<file path="src/rtl/opc6_arb_pkg.sv">
// -----------------------------------------------------------------------------
// opc6_arb_pkg
//   Shared types for the opc6 memory arbiter slice.
//
//   Contents:
//     addr_t       - 16-bit RAM / CPU address
//     word_t       - 16-bit data word
//     arb_state_t  - arbiter FSM state (S_ARB, S_CPU_RD, S_DMA_RD)
//     BURST_CNT_W  - width of the DMA burst counter (fairness build only)
// -----------------------------------------------------------------------------
package opc6_arb_pkg;

    typedef logic [15:0] addr_t;
    typedef logic [15:0] word_t;

    // S_ARB    : arbitration / address phase, a RAM access may be issued
    // S_CPU_RD : data phase of a CPU RAM read
    // S_DMA_RD : data phase of a DMA RAM read
    typedef enum logic [1:0] {
        S_ARB    = 2'd0,
        S_CPU_RD = 2'd1,
        S_DMA_RD = 2'd2
    } arb_state_t;

    localparam int unsigned BURST_CNT_W = 4;

endpackage

</file>
<file path="src/rtl/opc6_arb_burst_limiter.sv">
// -----------------------------------------------------------------------------
// opc6_arb_burst_limiter
//   Counts DMA grants issued while a CPU memory cycle is waiting and raises
//   o_limit_hit once DMA_BURST_MAX such grants have been made, so that the
//   arbiter hands the next arbitration slot to the CPU.
//
//   Parameters:
//     DMA_BURST_MAX  - DMA grants allowed while the CPU waits (1..15)
//   Ports:
//     i_clk          - system clock
//     i_rst_n        - asynchronous active-low reset (clears the counter)
//     i_arb_cycle    - arbiter is in S_ARB this cycle
//     i_cpu_mem      - CPU is presenting a RAM cycle
//     i_cpu_grant    - CPU won arbitration this cycle
//     i_dma_grant    - DMA won arbitration this cycle
//     o_limit_hit    - burst limit reached, CPU must win the next arbitration
// -----------------------------------------------------------------------------
module opc6_arb_burst_limiter
    import opc6_arb_pkg::*;
#(
    parameter int unsigned DMA_BURST_MAX = 4
) (
    input  logic i_clk,
    input  logic i_rst_n,
    input  logic i_arb_cycle,
    input  logic i_cpu_mem,
    input  logic i_cpu_grant,
    input  logic i_dma_grant,
    output logic o_limit_hit
);

    logic [BURST_CNT_W-1:0] r_count;

    always_ff @(posedge i_clk or negedge i_rst_n) begin
        if (!i_rst_n) begin
            r_count <= '0;
        end else if (i_cpu_grant || (i_arb_cycle && !i_cpu_mem)) begin
            r_count <= '0;
        end else if (i_dma_grant && i_cpu_mem && !o_limit_hit) begin
            r_count <= r_count + 1'b1;
        end
    end

    assign o_limit_hit = (r_count == BURST_CNT_W'(DMA_BURST_MAX));

endmodule

</file>
<file path="src/rtl/opc6_mem_arbiter.sv">
// -----------------------------------------------------------------------------
// opc6_mem_arbiter
//   Shares one synchronous single-port 64Kx16 RAM between the opc6 CPU and a
//   DMA master. CPU bus cycles are paced through cpu_clken: RAM reads take an
//   address phase (clken=0) and a data phase (clken=1); RAM writes, I/O and
//   idle cycles complete in one clock. DMA transfers are slotted into S_ARB
//   cycles; DMA reads return data one clock after dma_gnt, DMA writes ack in
//   the grant cycle.
//
//   Build option:
//     OPC6_ARB_FAIRNESS_EN - when defined, DMA may win at most DMA_BURST_MAX
//                            consecutive arbitrations while the CPU waits.
//                            When undefined, DMA has absolute priority.
//
//   Parameters:
//     DMA_BURST_MAX  - DMA burst limit under fairness (1..15)
//   Ports:
//     clk, reset_b                         - clock, async active-low reset
//     cpu_vpa/vda/vio/rnw                  - CPU cycle qualifiers
//     cpu_address, cpu_dout, cpu_din       - CPU address / write / read data
//     cpu_clken                            - CPU clock enable
//     dma_req/rnw/address/wdata            - DMA request
//     dma_gnt, dma_ack, dma_rdata          - DMA grant / completion / data
//     mem_ce/we/address/wdata, mem_rdata   - RAM port (rdata one clk late)
//     io_ce, io_we, io_rdata               - I/O strobes and read data
// -----------------------------------------------------------------------------
module opc6_mem_arbiter
    import opc6_arb_pkg::*;
#(
    parameter int unsigned DMA_BURST_MAX = 4
) (
    input  logic  clk,
    input  logic  reset_b,

    input  logic  cpu_vpa,
    input  logic  cpu_vda,
    input  logic  cpu_vio,
    input  logic  cpu_rnw,
    input  addr_t cpu_address,
    input  word_t cpu_dout,
    output word_t cpu_din,
    output logic  cpu_clken,

    input  logic  dma_req,
    input  logic  dma_rnw,
    input  addr_t dma_address,
    input  word_t dma_wdata,
    output logic  dma_gnt,
    output logic  dma_ack,
    output word_t dma_rdata,

    output logic  mem_ce,
    output logic  mem_we,
    output addr_t mem_address,
    output word_t mem_wdata,
    input  word_t mem_rdata,

    output logic  io_ce,
    output logic  io_we,
    input  word_t io_rdata
);

    if ((DMA_BURST_MAX == 0) || (DMA_BURST_MAX > 15)) begin : g_bad_burst_max
        $error("opc6_mem_arbiter: DMA_BURST_MAX must be in 1..15");
    end

    arb_state_t r_state;
    arb_state_t w_state_nxt;

    logic w_cpu_mem;
    logic w_cpu_io;
    logic w_in_arb;
    logic w_limit_hit;
    logic w_dma_win;
    logic w_cpu_win;

    assign w_cpu_mem = (cpu_vpa | cpu_vda) & ~cpu_vio;
    assign w_cpu_io  = cpu_vda & cpu_vio;
    assign w_in_arb  = (r_state == S_ARB);

    // DMA wins unless the burst limit is reached while the CPU waits.
    assign w_dma_win = w_in_arb & dma_req & (~w_limit_hit | ~w_cpu_mem);
    assign w_cpu_win = w_in_arb & w_cpu_mem & ~w_dma_win;

`ifdef OPC6_ARB_FAIRNESS_EN
    opc6_arb_burst_limiter #(
        .DMA_BURST_MAX (DMA_BURST_MAX)
    ) u_burst_limiter (
        .i_clk       (clk),
        .i_rst_n     (reset_b),
        .i_arb_cycle (w_in_arb),
        .i_cpu_mem   (w_cpu_mem),
        .i_cpu_grant (w_cpu_win),
        .i_dma_grant (w_dma_win),
        .o_limit_hit (w_limit_hit)
    );
`else
    assign w_limit_hit = 1'b0;
`endif

    always_ff @(posedge clk or negedge reset_b) begin
        if (!reset_b) begin
            r_state <= S_ARB;
        end else begin
            r_state <= w_state_nxt;
        end
    end

    always_comb begin
        // I/O and idle cycles run at full speed in every state; a RAM cycle
        // stalls unless a branch below completes it.
        w_state_nxt = r_state;
        cpu_clken   = ~w_cpu_mem;
        cpu_din     = w_cpu_io ? io_rdata : '0;
        io_ce       = w_cpu_io;
        io_we       = w_cpu_io & ~cpu_rnw;
        mem_ce      = 1'b0;
        mem_we      = 1'b0;
        mem_address = '0;
        mem_wdata   = '0;
        dma_gnt     = 1'b0;
        dma_ack     = 1'b0;
        dma_rdata   = '0;

        case (r_state)
            S_ARB: begin
                if (w_dma_win) begin
                    dma_gnt     = 1'b1;
                    mem_ce      = 1'b1;
                    mem_address = dma_address;
                    if (dma_rnw) begin
                        w_state_nxt = S_DMA_RD;
                    end else begin
                        mem_we    = 1'b1;
                        mem_wdata = dma_wdata;
                        dma_ack   = 1'b1;
                    end
                end else if (w_cpu_win) begin
                    mem_ce      = 1'b1;
                    mem_address = cpu_address;
                    if (cpu_rnw) begin
                        w_state_nxt = S_CPU_RD;
                    end else begin
                        mem_we    = 1'b1;
                        mem_wdata = cpu_dout;
                        cpu_clken = 1'b1;
                    end
                end
            end
            S_CPU_RD: begin
                cpu_din     = mem_rdata;
                cpu_clken   = 1'b1;
                w_state_nxt = S_ARB;
            end
            S_DMA_RD: begin
                dma_ack     = 1'b1;
                dma_rdata   = mem_rdata;
                w_state_nxt = S_ARB;
            end
            default: begin
                w_state_nxt = S_ARB;
            end
        endcase

        // Reset overrides everything: the CPU reset synchroniser needs clken,
        // and nothing may strobe the RAM, I/O or DMA master.
        if (!reset_b) begin
            w_state_nxt = S_ARB;
            cpu_clken   = 1'b1;
            cpu_din     = '0;
            io_ce       = 1'b0;
            io_we       = 1'b0;
            mem_ce      = 1'b0;
            mem_we      = 1'b0;
            mem_address = '0;
            mem_wdata   = '0;
            dma_gnt     = 1'b0;
            dma_ack     = 1'b0;
            dma_rdata   = '0;
        end
    end

endmodule

</file>
<file path="config.mk">
export PLATFORM = asap7
export DESIGN_NAME = opc6_mem_arbiter
export DESIGN_NICKNAME = d
export VERILOG_FILES = /design/src/rtl/opc6_arb_pkg.sv /design/src/rtl/opc6_arb_burst_limiter.sv /design/src/rtl/opc6_mem_arbiter.sv
export SDC_FILE = /design/constraint.sdc
export NUM_CORES = 1
export LEC_CHECK = 0
export ABC_AREA = 1
export BUFFER_PORTS_ARGS = -buffer_cell BUFx2_ASAP7_75t_R
export CAP_MARGIN = 20
export CORE_MARGIN = 2
export CORE_UTILIZATION = 38
export CORNER = TC
export DETAILED_ROUTE_END_ITERATION = 6
export PLACE_DENSITY = 0.86
export SLEW_MARGIN = 25
export SYNTH_ARGS = -nofsm -noshare
export SYNTH_HDL_FRONTEND = slang
export SYNTH_SLANG_ARGS = --single-unit
</file>
<file path="constraint.sdc">
# times in ps, capacitances in fF
create_clock -name clk -period 258 [get_ports clk]
set_input_delay 51.6 -clock clk [delete_from_list [all_inputs] [get_ports clk]]
set_output_delay 51.6 -clock clk [all_outputs]
set_load 1 [all_outputs]
</file>
; ---- Yosys cells after proc, flatten, opt, wreduce, memory -nomap -nowiden
; Cells that the tools add are included.
[word_totals]
ff_bits = 2
latch_bits = 0
ram_bits = 0
rom_bits = 0
inputBits = 104
out_inout_bits = 71
wordCells = 63
mem_count = 0
[op_classes]
n_addsub = 0
multipliers = 0
div_mod_pow = 0
magnitude_cmp = 0
eq_ne = 5
n_shift = 0
mux = 44
n_bitwise = 11
n_reduce_logical = 2
[op_table]
columns = op, n
row1 = $mux W16, 15
row2 = $mux W1, 21
row3 = $mux W2, 6
row4 = $and A1 B1 Y1, 6
row5 = $ne A4 B2 Y1 const B, 1
row6 = $ne A4 B3 Y1 const B, 1
row7 = $ne A4 B4 Y1 const B, 1
row8 = $not A1 Y1, 4
row9 = $pmux W1 S2, 2
row10 = $reduce_and A3 Y1, 1
row11 = $eq A2 B1 Y1 const B, 1
row12 = $eq A2 B2 Y1 const B, 1
row13 = $logic_not A2 Y1, 1
row14 = $or A1 B1 Y1, 1

; ---- Longest topological paths before layout
; Gate-level depths: netlist (run 1).
[logic_depth]
ltp_word = 8
mapped_depth = 6
depth_no_buf = 4

; ---- Worst setup path before layout (run 1)
; OpenSTA, ideal clock, no wires.
[synth_path]
path_type = reg2out
start = reg r_state[1]
end = out mem_wdata[0]
arrival_ps = 209.3
required_ps = 206.4
path_slack_ps = -2.9
path_stages_with_launch = 6
n_path_buf = 1
cell_sequence = DFFASRHQNx1 -> NAND2x2 -> NOR2x2 -> BUFx12f -> NAND3x1 -> AOI21x1
[synth_via]
elab_chain_len = 8
word_cells_on_any_way = 9
cone_classes = 4 x mux / 4 x bitwise / 1 x reduce/logical
[synth_rtl]
columns = item, line
row1 = from (decl), opc6_mem_arbiter.sv:67  ; arb_state_t r_state;
row2 = from (signal assigned), opc6_mem_arbiter.sv:105  ; r_state <= w_state_nxt;
row3 = $logic_not A2 Y1 (*), "opc6_mem_arbiter.sv:79, opc6_mem_arbiter.sv:125"
row4 = $and A1 B1 Y1, opc6_mem_arbiter.sv:82  ; assign w_dma_win = w_in_arb & dma_req & (~w_limit_hit | ~w_cpu_mem);
row5 = $not A1 Y1, opc6_mem_arbiter.sv:83  ; assign w_cpu_win = w_in_arb & w_cpu_mem & ~w_dma_win;
row6 = $and A1 B1 Y1, opc6_mem_arbiter.sv:83
row7 = $mux W16, opc6_mem_arbiter.sv:138  ; end else if (w_cpu_win) begin
row8 = $mux W16, opc6_mem_arbiter.sv:127  ; if (w_dma_win) begin
row9 = $mux W16 (*), opc6_mem_arbiter.sv:125  ; case (r_state)
row10 = $mux W16 (*), opc6_mem_arbiter.sv:167  ; if (!reset_b) begin
row11 = to (decl), opc6_mem_arbiter.sv:55  ; output word_t mem_wdata,
; Every way passes the cells marked *; elsewhere a longest branch is shown, timed or not.

; ---- Final worst setup path (run 1)
[layout_path]
start = reg r_state[1]
end = out mem_wdata[8]
; Same word-level chain as after synthesis.

==> qor.csv, run 1 <==
stage;metric;value;unit
placement;DP Wirelength;937;um
yosys;Synth warnings;1;
finish;fill count;398;
route;DR vias/cell;6.20;
cts;CTS H-tree lvls;1;
sta;Tcrit/Tclk final;1.12;
yosys;Synth Register Bits;2;
cts;clock buffer count from CTS;3;
power_and_ir_drop;Power Total;0.163;mW
cts;# clock sinks;2;
route;M3 wire length;471;um
power_and_ir_drop;LEAKAGE;41.4;nW
global_routing;GRT Overall Usage;0.0810;
yosys;Seq/Total Area, Yosys;0.0284;
finish;fin cells;479;
yosys;post-synth cell types;25;
sta;Slew HR;0.840;
status;failing checks;negative setup slack;
worst_setup_path;Worst EP required;206;ps
route;drt first-iter violations;42;
worst_setup_path;FF-to-FF Start;r_state[1]$_DFFE_PN0P_;
status;outcome;complete, but fails checks;
finish;final instance area;43.5;sq um
finish;most frequent cells in the layout;BUFx2, NAND3x1, BUFx3, NAND2x1, AOI21x1;
worst_setup_path;FF-to-FF setup slack;55;ps
cts;CTS Hold Buffers Added;0;
finish;ant diodes;0;
global_routing;GRT overflow;0;
route;DR WL M4;130;um
cts;CTS tree;done;
placement;placed cells;469;
sta;minimum clock period;290;ps
finish;post-layout util;0.645;
sta;Fmax;3450;MHz
finish;register with the most flip-flops;r_state;
route;per-cell routed wire length;2.25;um
worst_setup_path;Reg-to-Reg End;r_state[0]$_DFFE_PN0P_;
worst_setup_path;Worst setup EP type;output pin;
sta;final hold viol count;0;
sta;setup violators final;69;
worst_setup_path;R2R depth;6;
sta;RSZ-0062 raised after global routing;true;
placement;GP Congestion;0.577;
route;M2 WL;303;um
sta;Least-Margin Pin Slew;51.3;ps
finish;count of nets after finishing;525;
yosys;XOR/XNOR Fraction of Synth Area;0;
worst_setup_path;worst-path fanout max;11;
power_and_ir_drop;worst vdd ir;840;uV
sta;Layout Skew;0.741;ps
finish;Largest register FFs;2;
floorplan;initial core utilization;0.397;
route;drt drc;0;
worst_setup_path;CP arrival;238;ps
global_routing;first-pass GRT wire length;1590;um
route;First-pass DRT Iterations;2;
yosys;Syn Inst Count;234;
sta;Final WS setup;-31.9;ps
yosys;main combinational cell family by area after synthesis;simple AND/OR/NAND/NOR gates;
route;ANT nets after route;0;
global_routing;vias in the first global route;3047;
floorplan;die width;12.4;um
worst_hold_path;HP Class;input port to asynchronous set/reset pin;
yosys;Avg Inst Size Synth;0.114;sq um
placement;DP Area;41.4;sq um
floorplan;Core Area;67.4;sq um
global_routing;largest net degree at the start of global routing;20;
cts;clk root buf;BUFx2;
sta;Pins Over Slew Limit;0;
yosys;post-synthesis cell area;26.7;sq um
yosys;area fraction in compound gates after synthesis;0.243;
flow_run;max-cap violations;0;
yosys;simple-gate share of the synthesized area;0.583;
floorplan;total die area;153;sq um
finish;Regs by FF count;r_state (2);
finish;layout cell share with drive strength beyond 1;0.563;
finish;most common cell after layout, fill and taps aside;BUFx2;
worst_setup_path;CP Launch Type;register;
finish;Layout Area Growth over Synthesis;62.7;%
floorplan;Die H;12.4;um
finish;area of all sequential standard cells;0.758;sq um
cts;Clk pin slew, worst setup/hold paths;7;ps
cts;clk buf depth;2;
cts;worst-skew pair later-pin latency;33;ps
sta;Fin Setup TNS;-1624;ps
yosys;Adder-Cell Fraction of Synth Area;0;
route;via count;2970;
power_and_ir_drop;PD cells;3740;nW/um^2
placement;Port Buffers;174;
worst_setup_path;CP Class;register to output pin;
floorplan;IO Count;175;
finish;Multi-input gate area;22.3;sq um
floorplan;FP Rows;30;
route;WL final;1080;um
==> report_power, final <==
group          internal [mW]  total, mW  switching, mW
Clock                 0.0116     0.0166        0.00502
Combinational         0.0662      0.140         0.0737
Sequential           0.00586    0.00617       0.000311
==> layer usage <==
metal  part of all wire  global-route usage
M2                 0.28               0.141
M7                    0                   0
M6                    0                   0
M5                 0.16              0.0638
M4                 0.12              0.0366
M3                 0.44               0.158
==> cells in the mapped netlist <==
master,count,area share
BUFx2,9,0.025
OA211x2,1,0.0044
NOR3x1,2,0.012
NOR2x2,2,0.011
AO21x1,1,0.0033
BUFx4f,2,0.0087
AOI21x1,34,0.15
OAI22x1,16,0.087
AND4x1,1,0.0038
DFFASRHQNx1,2,0.028
NAND3x1,49,0.29
BUFx5,1,0.0044
INVx2,2,0.0044
BUFx6f,3,0.016
BUFx8,1,0.0065
NAND2x1,38,0.12
AND3x1,18,0.059
BUFx4,1,0.0038
TIEHIx1,1,0.0016
BUFx3,3,0.0098
BUFx12f,3,0.029
AND2x2,17,0.056
NOR2x1,2,0.0065
NAND2x2,3,0.016
INVx1,22,0.036
==> critical path: stages, from the launching register on <==
cell	delay (ps)
DFFASRHQNx1	66
NAND2x2	29
NOR2x2	23
BUFx6f	31
NAND3x1	18
AOI21x1	13
BUFx2	23
==> repair_timing <==
action / in CTS / in global routing
setup buffers: 1 / 4
gates resized for setup: 48 / 8
endpoints found under the setup margin: 68 / 68
gates cloned: 3 / 0
pin swaps: 19 / 3
hold endpoints to repair: 0 / 0
==> stage by stage <==
| stage | hold WS [ps] | setup WS, ps |
|---|---|---|
| finish | 29.1 | -31.9 |
| global route | 28.8 | -39.8 |
| CTS | 28.7 | -30.8 |
| detailed placement | 63.9 | 4.54 |
| global placement | 63.9 | 6.83 |
| floorplan | 30.4 | -2.92 |
==> cell type report <==
cell class / instances / share of cell area
multi-input combinational: 184 / 0.512
timing repair buffer: 204 / 0.397
tap: 60 / 0.0402
inverter: 24 / 0.0265
sequential: 2 / 0.0174
clock buffer: 3 / 0.00503
tie: 2 / 0.00201
==> cells by family (layout without fill, tap and decap cells) <==
group / after synthesis / after routing
AND/OR/NAND/NOR: 132 / 132
AO/OA/AOI/OAI: 52 / 52
buffers and inverters: 47 / 231
flip-flops: 2 / 2
other: 1 / 2
==> worst max path at each step <==
stage | depth (start not counted) | to | slack [ps] | startpoint
after detailed placement | 6 | mem_address[6] | 5 | r_state[1]$_DFFE_PN0P_
final | 6 | mem_wdata[8] | -32 | r_state[1]$_DFFE_PN0P_
after floorplan | 5 | mem_wdata[0] | -3 | r_state[1]$_DFFE_PN0P_
after global routing | 6 | mem_address[6] | -40 | r_state[1]$_DFFE_PN0P_
after CTS | 6 | mem_wdata[1] | -31 | r_state[1]$_DFFE_PN0P_
after global placement | 7 | mem_wdata[13] | 7 | dma_req
(Power assumes the default switching activity.)
==> run 2, diff against run 1 <==
- CORE_UTILIZATION: 38 -> 42
- HOLD_SLACK_MARGIN: default -> 5.0
- PLACE_DENSITY: 0.86 -> 0.9
- clock period: 258 -> 290 ps (I/O delays scaled with it)
==> qor.csv, run 2 (same netlist as run 1, synthesis figures left out) <==
stage;metric;value;unit
global_routing;GRT Overall Usage;0.0836;
cts;worst-skew pair later-pin latency;32;ps
sta;Pins Over Slew Limit;0;
placement;GP Congestion;0.536;
finish;layout cell share with drive strength beyond 1;0.564;
sta;Least-Margin Pin Slew;140;ps
route;via count;2955;
power_and_ir_drop;worst vdd ir;982;uV
sta;Slew HR;0.563;
route;WL final;1050;um
status;outcome;complete, but fails checks;
floorplan;die width;12.0;um
finish;fill count;326;
placement;placed cells;457;
worst_setup_path;worst-path fanout max;12;
finish;ant diodes;0;
worst_setup_path;Worst setup EP type;output pin;
worst_setup_path;Buf+Inv Stages, Crit Path;2;
worst_setup_path;FF-to-FF setup slack;106;ps
worst_setup_path;CP arrival;243;ps
status;failing checks;negative setup slack;
sta;setup violators final;33;
finish;Regs by FF count;r_state (2);
finish;area of all sequential standard cells;0.758;sq um
placement;DP Area;40.1;sq um
floorplan;total die area;143;sq um
worst_setup_path;Slowest cell on crit path;DFFASRHQNx1;
global_routing;largest net degree at the start of global routing;39;
floorplan;IO Count;175;
finish;Layout Area Growth over Synthesis;61.2;%
floorplan;FP Rows;28;
sta;Layout Skew;0.787;ps
route;drt drc;0;
worst_setup_path;CP Launch Type;register;
sta;Fmax;3330;MHz
worst_setup_path;CP cell instances;NAND2x2 > NOR2x2 > BUFx6f > NAND3x1 > AOI21x1 > BUFx2;
finish;most frequent cells in the layout;BUFx2, NAND3x1, NAND2x1, AOI21x1, BUFx3;
power_and_ir_drop;PD cells;3300;nW/um^2
placement;DP Wirelength;892;um
finish;count of nets after finishing;521;
sta;Tcrit/Tclk final;1.04;
flow_run;max-cap violations;0;
finish;Multi-input gate area;22.7;sq um
cts;CTS tree;done;
finish;fin cells;471;
sta;RSZ-0062 raised after global routing;true;
cts;clk buf depth;2;
finish;final instance area;43.1;sq um
route;DR vias/cell;6.27;
finish;Largest register FFs;2;
global_routing;vias in the first global route;2975;
route;First-pass DRT Iterations;2;
placement;Port Buffers;174;
cts;# clock sinks;2;
worst_setup_path;Top delay family on crit path;simple AND/OR/NAND/NOR gates;
cts;Clk pin slew, worst setup/hold paths;7;ps
floorplan;Die H;12.0;um
power_and_ir_drop;LEAKAGE;40.3;nW
worst_setup_path;CP Class;register to output pin;
sta;final hold viol count;0;
cts;clock buffer count from CTS;3;
finish;register with the most flip-flops;r_state;
route;ANT nets after route;0;
worst_hold_path;HP Class;input port to register;
sta;Final WS setup;-10.7;ps
worst_setup_path;Worst EP required;232;ps
global_routing;first-pass GRT wire length;1570;um
cts;clk root buf;BUFx2;
cts;CTS H-tree lvls;1;
floorplan;initial core utilization;0.448;
sta;minimum clock period;301;ps
global_routing;GRT overflow;0;
worst_setup_path;CP max stage delay;67;ps
route;per-cell routed wire length;2.22;um
route;drt first-iter violations;51;
finish;most common cell after layout, fill and taps aside;BUFx2;
floorplan;Core Area;59.6;sq um
==> run 2: changes by cell type in the layout (fill, tap and decap cells not counted), moves of 2 or more <==
| cell | previous run | this run |
|---|---|---|
| NAND3x2 | 0 | 5 |
| BUFx12f | 1 | 3 |
| BUFx2 | 142 | 156 |
| BUFx6f | 19 | 10 |
| NAND3x1 | 49 | 44 |
| BUFx3 | 43 | 31 |
==> run 2: worst reg2reg max path, delay by kind of cell, from the launching register on <==
kind                   cells  stage delay (ps)
and+or+nand+nor            4               82
DFF                        1               67
buffers and inverters      1               29
==> run 2: final timing paths <==
check	startpoint	endpoint	depth (start not counted)
setup / recovery	r_state[1]$_DFFE_PN0P_	mem_wdata[2]	6
hold / removal	dma_rnw	r_state[1]$_DFFE_PN0P_	2
setup reg to reg	r_state[1]$_DFFE_PN0P_	r_state[0]$_DFFE_PN0P_	5
hold reg to reg	r_state[1]$_DFFE_PN0P_	r_state[1]$_DFFE_PN0P_	4
max in group asynchronous	reset_b	r_state[0]$_DFFE_PN0P_	2
min in group asynchronous	reset_b	r_state[0]$_DFFE_PN0P_	2
==> run 2: cell type report <==
type,instances,share of cell area
multi-input cells,184,0.528
repair buffers,200,0.384
well taps,56,0.0379
inverters,24,0.0257
flip-flops and latches,2,0.0176
clock buffers,3,0.00508
tie cells,2,0.00203
==> run 2: repair_timing <==
item                       4_1_cts  5_1_grt
setup buffers                   10        1
pin swaps                        3        7
resized for setup               13       24
cloned                           0        0
hold buffers                     0        0
setup endpoints to repair       50       52
==> run 2: through the flow <==
step	utilization	setup WS [ps]	total power, mW	hold WS [ps]	setup TNS [ps]
after floorplan	-	22.7	0.0762	36.8	0
after global placement	0.673	9.94	0.117	86.3	0
after detailed placement	0.673	5.46	0.119	86.7	0
final	0.723	-10.7	0.142	52.7	-229
after global routing	0.723	-18.4	0.149	52.3	-538
after CTS	0.711	-11.8	0.140	51.9	-294
==> run 2: metal layers <==
metal / routed length, um / track usage / vias up
M5: 177 / 0.0805 / 0
M3: 434 / 0.148 / 243
M2: 310 / 0.146 / 1441
M7: 0 / 0 / -
M6: 0 / 0 / 0
M4: 124 / 0.0421 / 121
M1: - / - / 1150
==> run 2: report_power, final <==
group          internal (mW)  total, mW  switching, mW
Clock                 0.0103     0.0143        0.00401
Sequential           0.00522    0.00550       0.000277
Combinational         0.0564      0.122         0.0659
Total                 0.0719      0.142         0.0702
==> run 3, diff against run 2 <==
- GPL_TIMING_DRIVEN: default -> 0
==> qor.csv, run 3 (same netlist as run 1, synthesis figures left out) <==
stage;metric;value;unit
sta;setup violators final;42;
power_and_ir_drop;worst vdd ir;1200;uV
sta;Fin Setup TNS;-427;ps
worst_setup_path;CP max stage delay;66;ps
cts;worst-skew pair later-pin latency;33;ps
route;drt drc;0;
worst_setup_path;Slowest cell on crit path;DFFASRHQNx1;
finish;fill count;297;
placement;GP Congestion;0.565;
floorplan;IO Count;175;
cts;Clk pin slew, worst setup/hold paths;7;ps
finish;Multi-input gate area;24.4;sq um
worst_setup_path;CP cell instances;NAND2x2 > NOR2x2 > BUFx6f > NAND3x1 > AOI21x1 > BUFx3;
worst_setup_path;CP Launch Type;register;
route;DR vias/cell;6.20;
flow_run;max-cap violations;0;
finish;most common cell after layout, fill and taps aside;BUFx2;
sta;Slew HR;0.800;
global_routing;vias in the first global route;3024;
finish;count of nets after finishing;536;
finish;layout cell share with drive strength beyond 1;0.607;
finish;register with the most flip-flops;r_state;
worst_hold_path;HP Class;input port to asynchronous set/reset pin;
worst_setup_path;CP arrival;250;ps
finish;Layout Area Growth over Synthesis;73.8;%
sta;Layout Skew;0.978;ps
worst_setup_path;Worst EP required;232;ps
worst_setup_path;FF-to-FF setup slack;68;ps
cts;clk buf depth;2;
route;ANT nets after route;0;
sta;final hold viol count;0;
power_and_ir_drop;PD cells;3370;nW/um^2
floorplan;Core Area;59.6;sq um
floorplan;total die area;143;sq um
global_routing;M4 Track Usage GR;0.0372;
cts;clock buffer count from CTS;3;
sta;Fmax;3250;MHz
sta;Least-Margin Pin Slew;64.0;ps
floorplan;initial core utilization;0.448;
global_routing;M3 GRT Util;0.155;
cts;CTS tree;done;
cts;# clock sinks;2;
sta;Tcrit/Tclk final;1.06;
placement;DP Wirelength;918;um
cts;clk root buf;BUFx2;
placement;Port Buffers;174;
placement;Post-Place Worst Slack;-15.7;ps
floorplan;die width;12.0;um
power_and_ir_drop;LEAKAGE;44.7;nW
worst_setup_path;Buf+Inv Stages, Crit Path;2;
finish;area of all sequential standard cells;0.758;sq um
global_routing;GRT Overall Usage;0.0849;
finish;ant diodes;0;
route;First-pass DRT Iterations;4;
finish;Largest register FFs;2;
route;per-cell routed wire length;2.25;um
route;drt first-iter violations;93;
finish;most frequent cells in the layout;BUFx2, BUFx3, NAND2x1, AOI21x1, NAND3x1;
sta;RSZ-0062 raised after global routing;true;
global_routing;largest net degree at the start of global routing;11;
sta;Final WS setup;-18.0;ps
power_and_ir_drop;Power Total;0.156;mW
global_routing;global routing usage on M2;0.152;
status;failing checks;negative setup slack;
route;WL final;1090;um
worst_setup_path;Top delay family on crit path;simple AND/OR/NAND/NOR gates;
finish;Regs by FF count;r_state (2);
floorplan;Die H;12.0;um
global_routing;layer with the highest usage;M3;
worst_setup_path;worst-path fanout max;11;
sta;minimum clock period;308;ps
worst_setup_path;CP Class;register to output pin;
sta;Pins Over Slew Limit;0;
cts;CTS H-tree lvls;1;
worst_setup_path;Worst setup EP type;output pin;
status;outcome;complete, but fails checks;
global_routing;first-pass GRT wire length;1610;um
floorplan;FP Rows;28;
route;via count;3015;
global_routing;GRT overflow;0;
==> run 3: changes by cell type in the layout (fill, tap and decap cells not counted), moves of 2 or more <==
cell / delta
NAND3x1: -12
NAND3x2: +12
BUFx6f: +5
BUFx3: +42
BUFx12f: -2
BUFx2: -32
BUFx4: +2
==> run 3: per-layer routing <==
metal  vias to the layer above  wire (um)
M5                           0        154
M6                           0          0
M1                        1168          -
M7                           -          0
M3                         236        481
M2                        1487        352
M4                         124        105
==> run 3: report_power, final <==
| part | internal [mW] | switching, mW | total [mW] |
|---|---|---|---|
| sequential | 0.00522 | 0.000282 | 0.00550 |
| clock | 0.0103 | 0.00460 | 0.0149 |
| combinational | 0.0633 | 0.0727 | 0.136 |
==> run 3: final timing paths <==
| path | start | to | depth (start not counted) |
|---|---|---|---|
| setup / recovery | r_state[0]$_DFFE_PN0P_ | mem_wdata[7] | 6 |
| hold / removal | reset_b | r_state[1]$_DFFE_PN0P_ | 1 |
| setup reg to reg | r_state[1]$_DFFE_PN0P_ | r_state[0]$_DFFE_PN0P_ | 6 |
| hold reg to reg | r_state[1]$_DFFE_PN0P_ | r_state[0]$_DFFE_PN0P_ | 4 |
| max in group asynchronous | reset_b | r_state[0]$_DFFE_PN0P_ | 1 |
| min in group clk | dma_rnw | r_state[1]$_DFFE_PN0P_ | 2 |
==> run 3: worst reg2reg max path: stages, from the launching register on <==
cell	delay [ps]
DFFASRHQNx1	65
NAND2x2	21
NOR2x2	25
BUFx6f	40
BUFx3	28
NAND2x1	10
NOR3x1	12
==> run 3: stage by stage <==
step	utilization	hold WS (ps)	instance area, sq um	instances
after floorplan	-	36.8	26.8	235
after global placement	0.689	54.4	41.1	465
after detailed placement	0.689	55.0	41.1	465
after CTS	0.718	19.7	42.8	477
after global routing	0.779	17.7	46.4	486
final	0.779	20.0	46.4	486
==> run 3: area by class of cell <==
cell class,count,area share
Buffer,21,0.0537
Sequential cell,2,0.0163
Clock buffer,3,0.00471
Multi-Input combinational cell,184,0.525
Tie cell,2,0.00188
Timing Repair Buffer,194,0.340
Inverter,24,0.0239
Tap cell,56,0.0352
==> run 3: timing repair <==
item / 4_1_cts / 5_1_grt
pin swaps: 5 / 23
endpoints found under the setup margin: 59 / 61
hold buffers: 0 / 0
gates resized for setup: 27 / 74
setup buffers: 9 / 9
cloned: 0 / 4
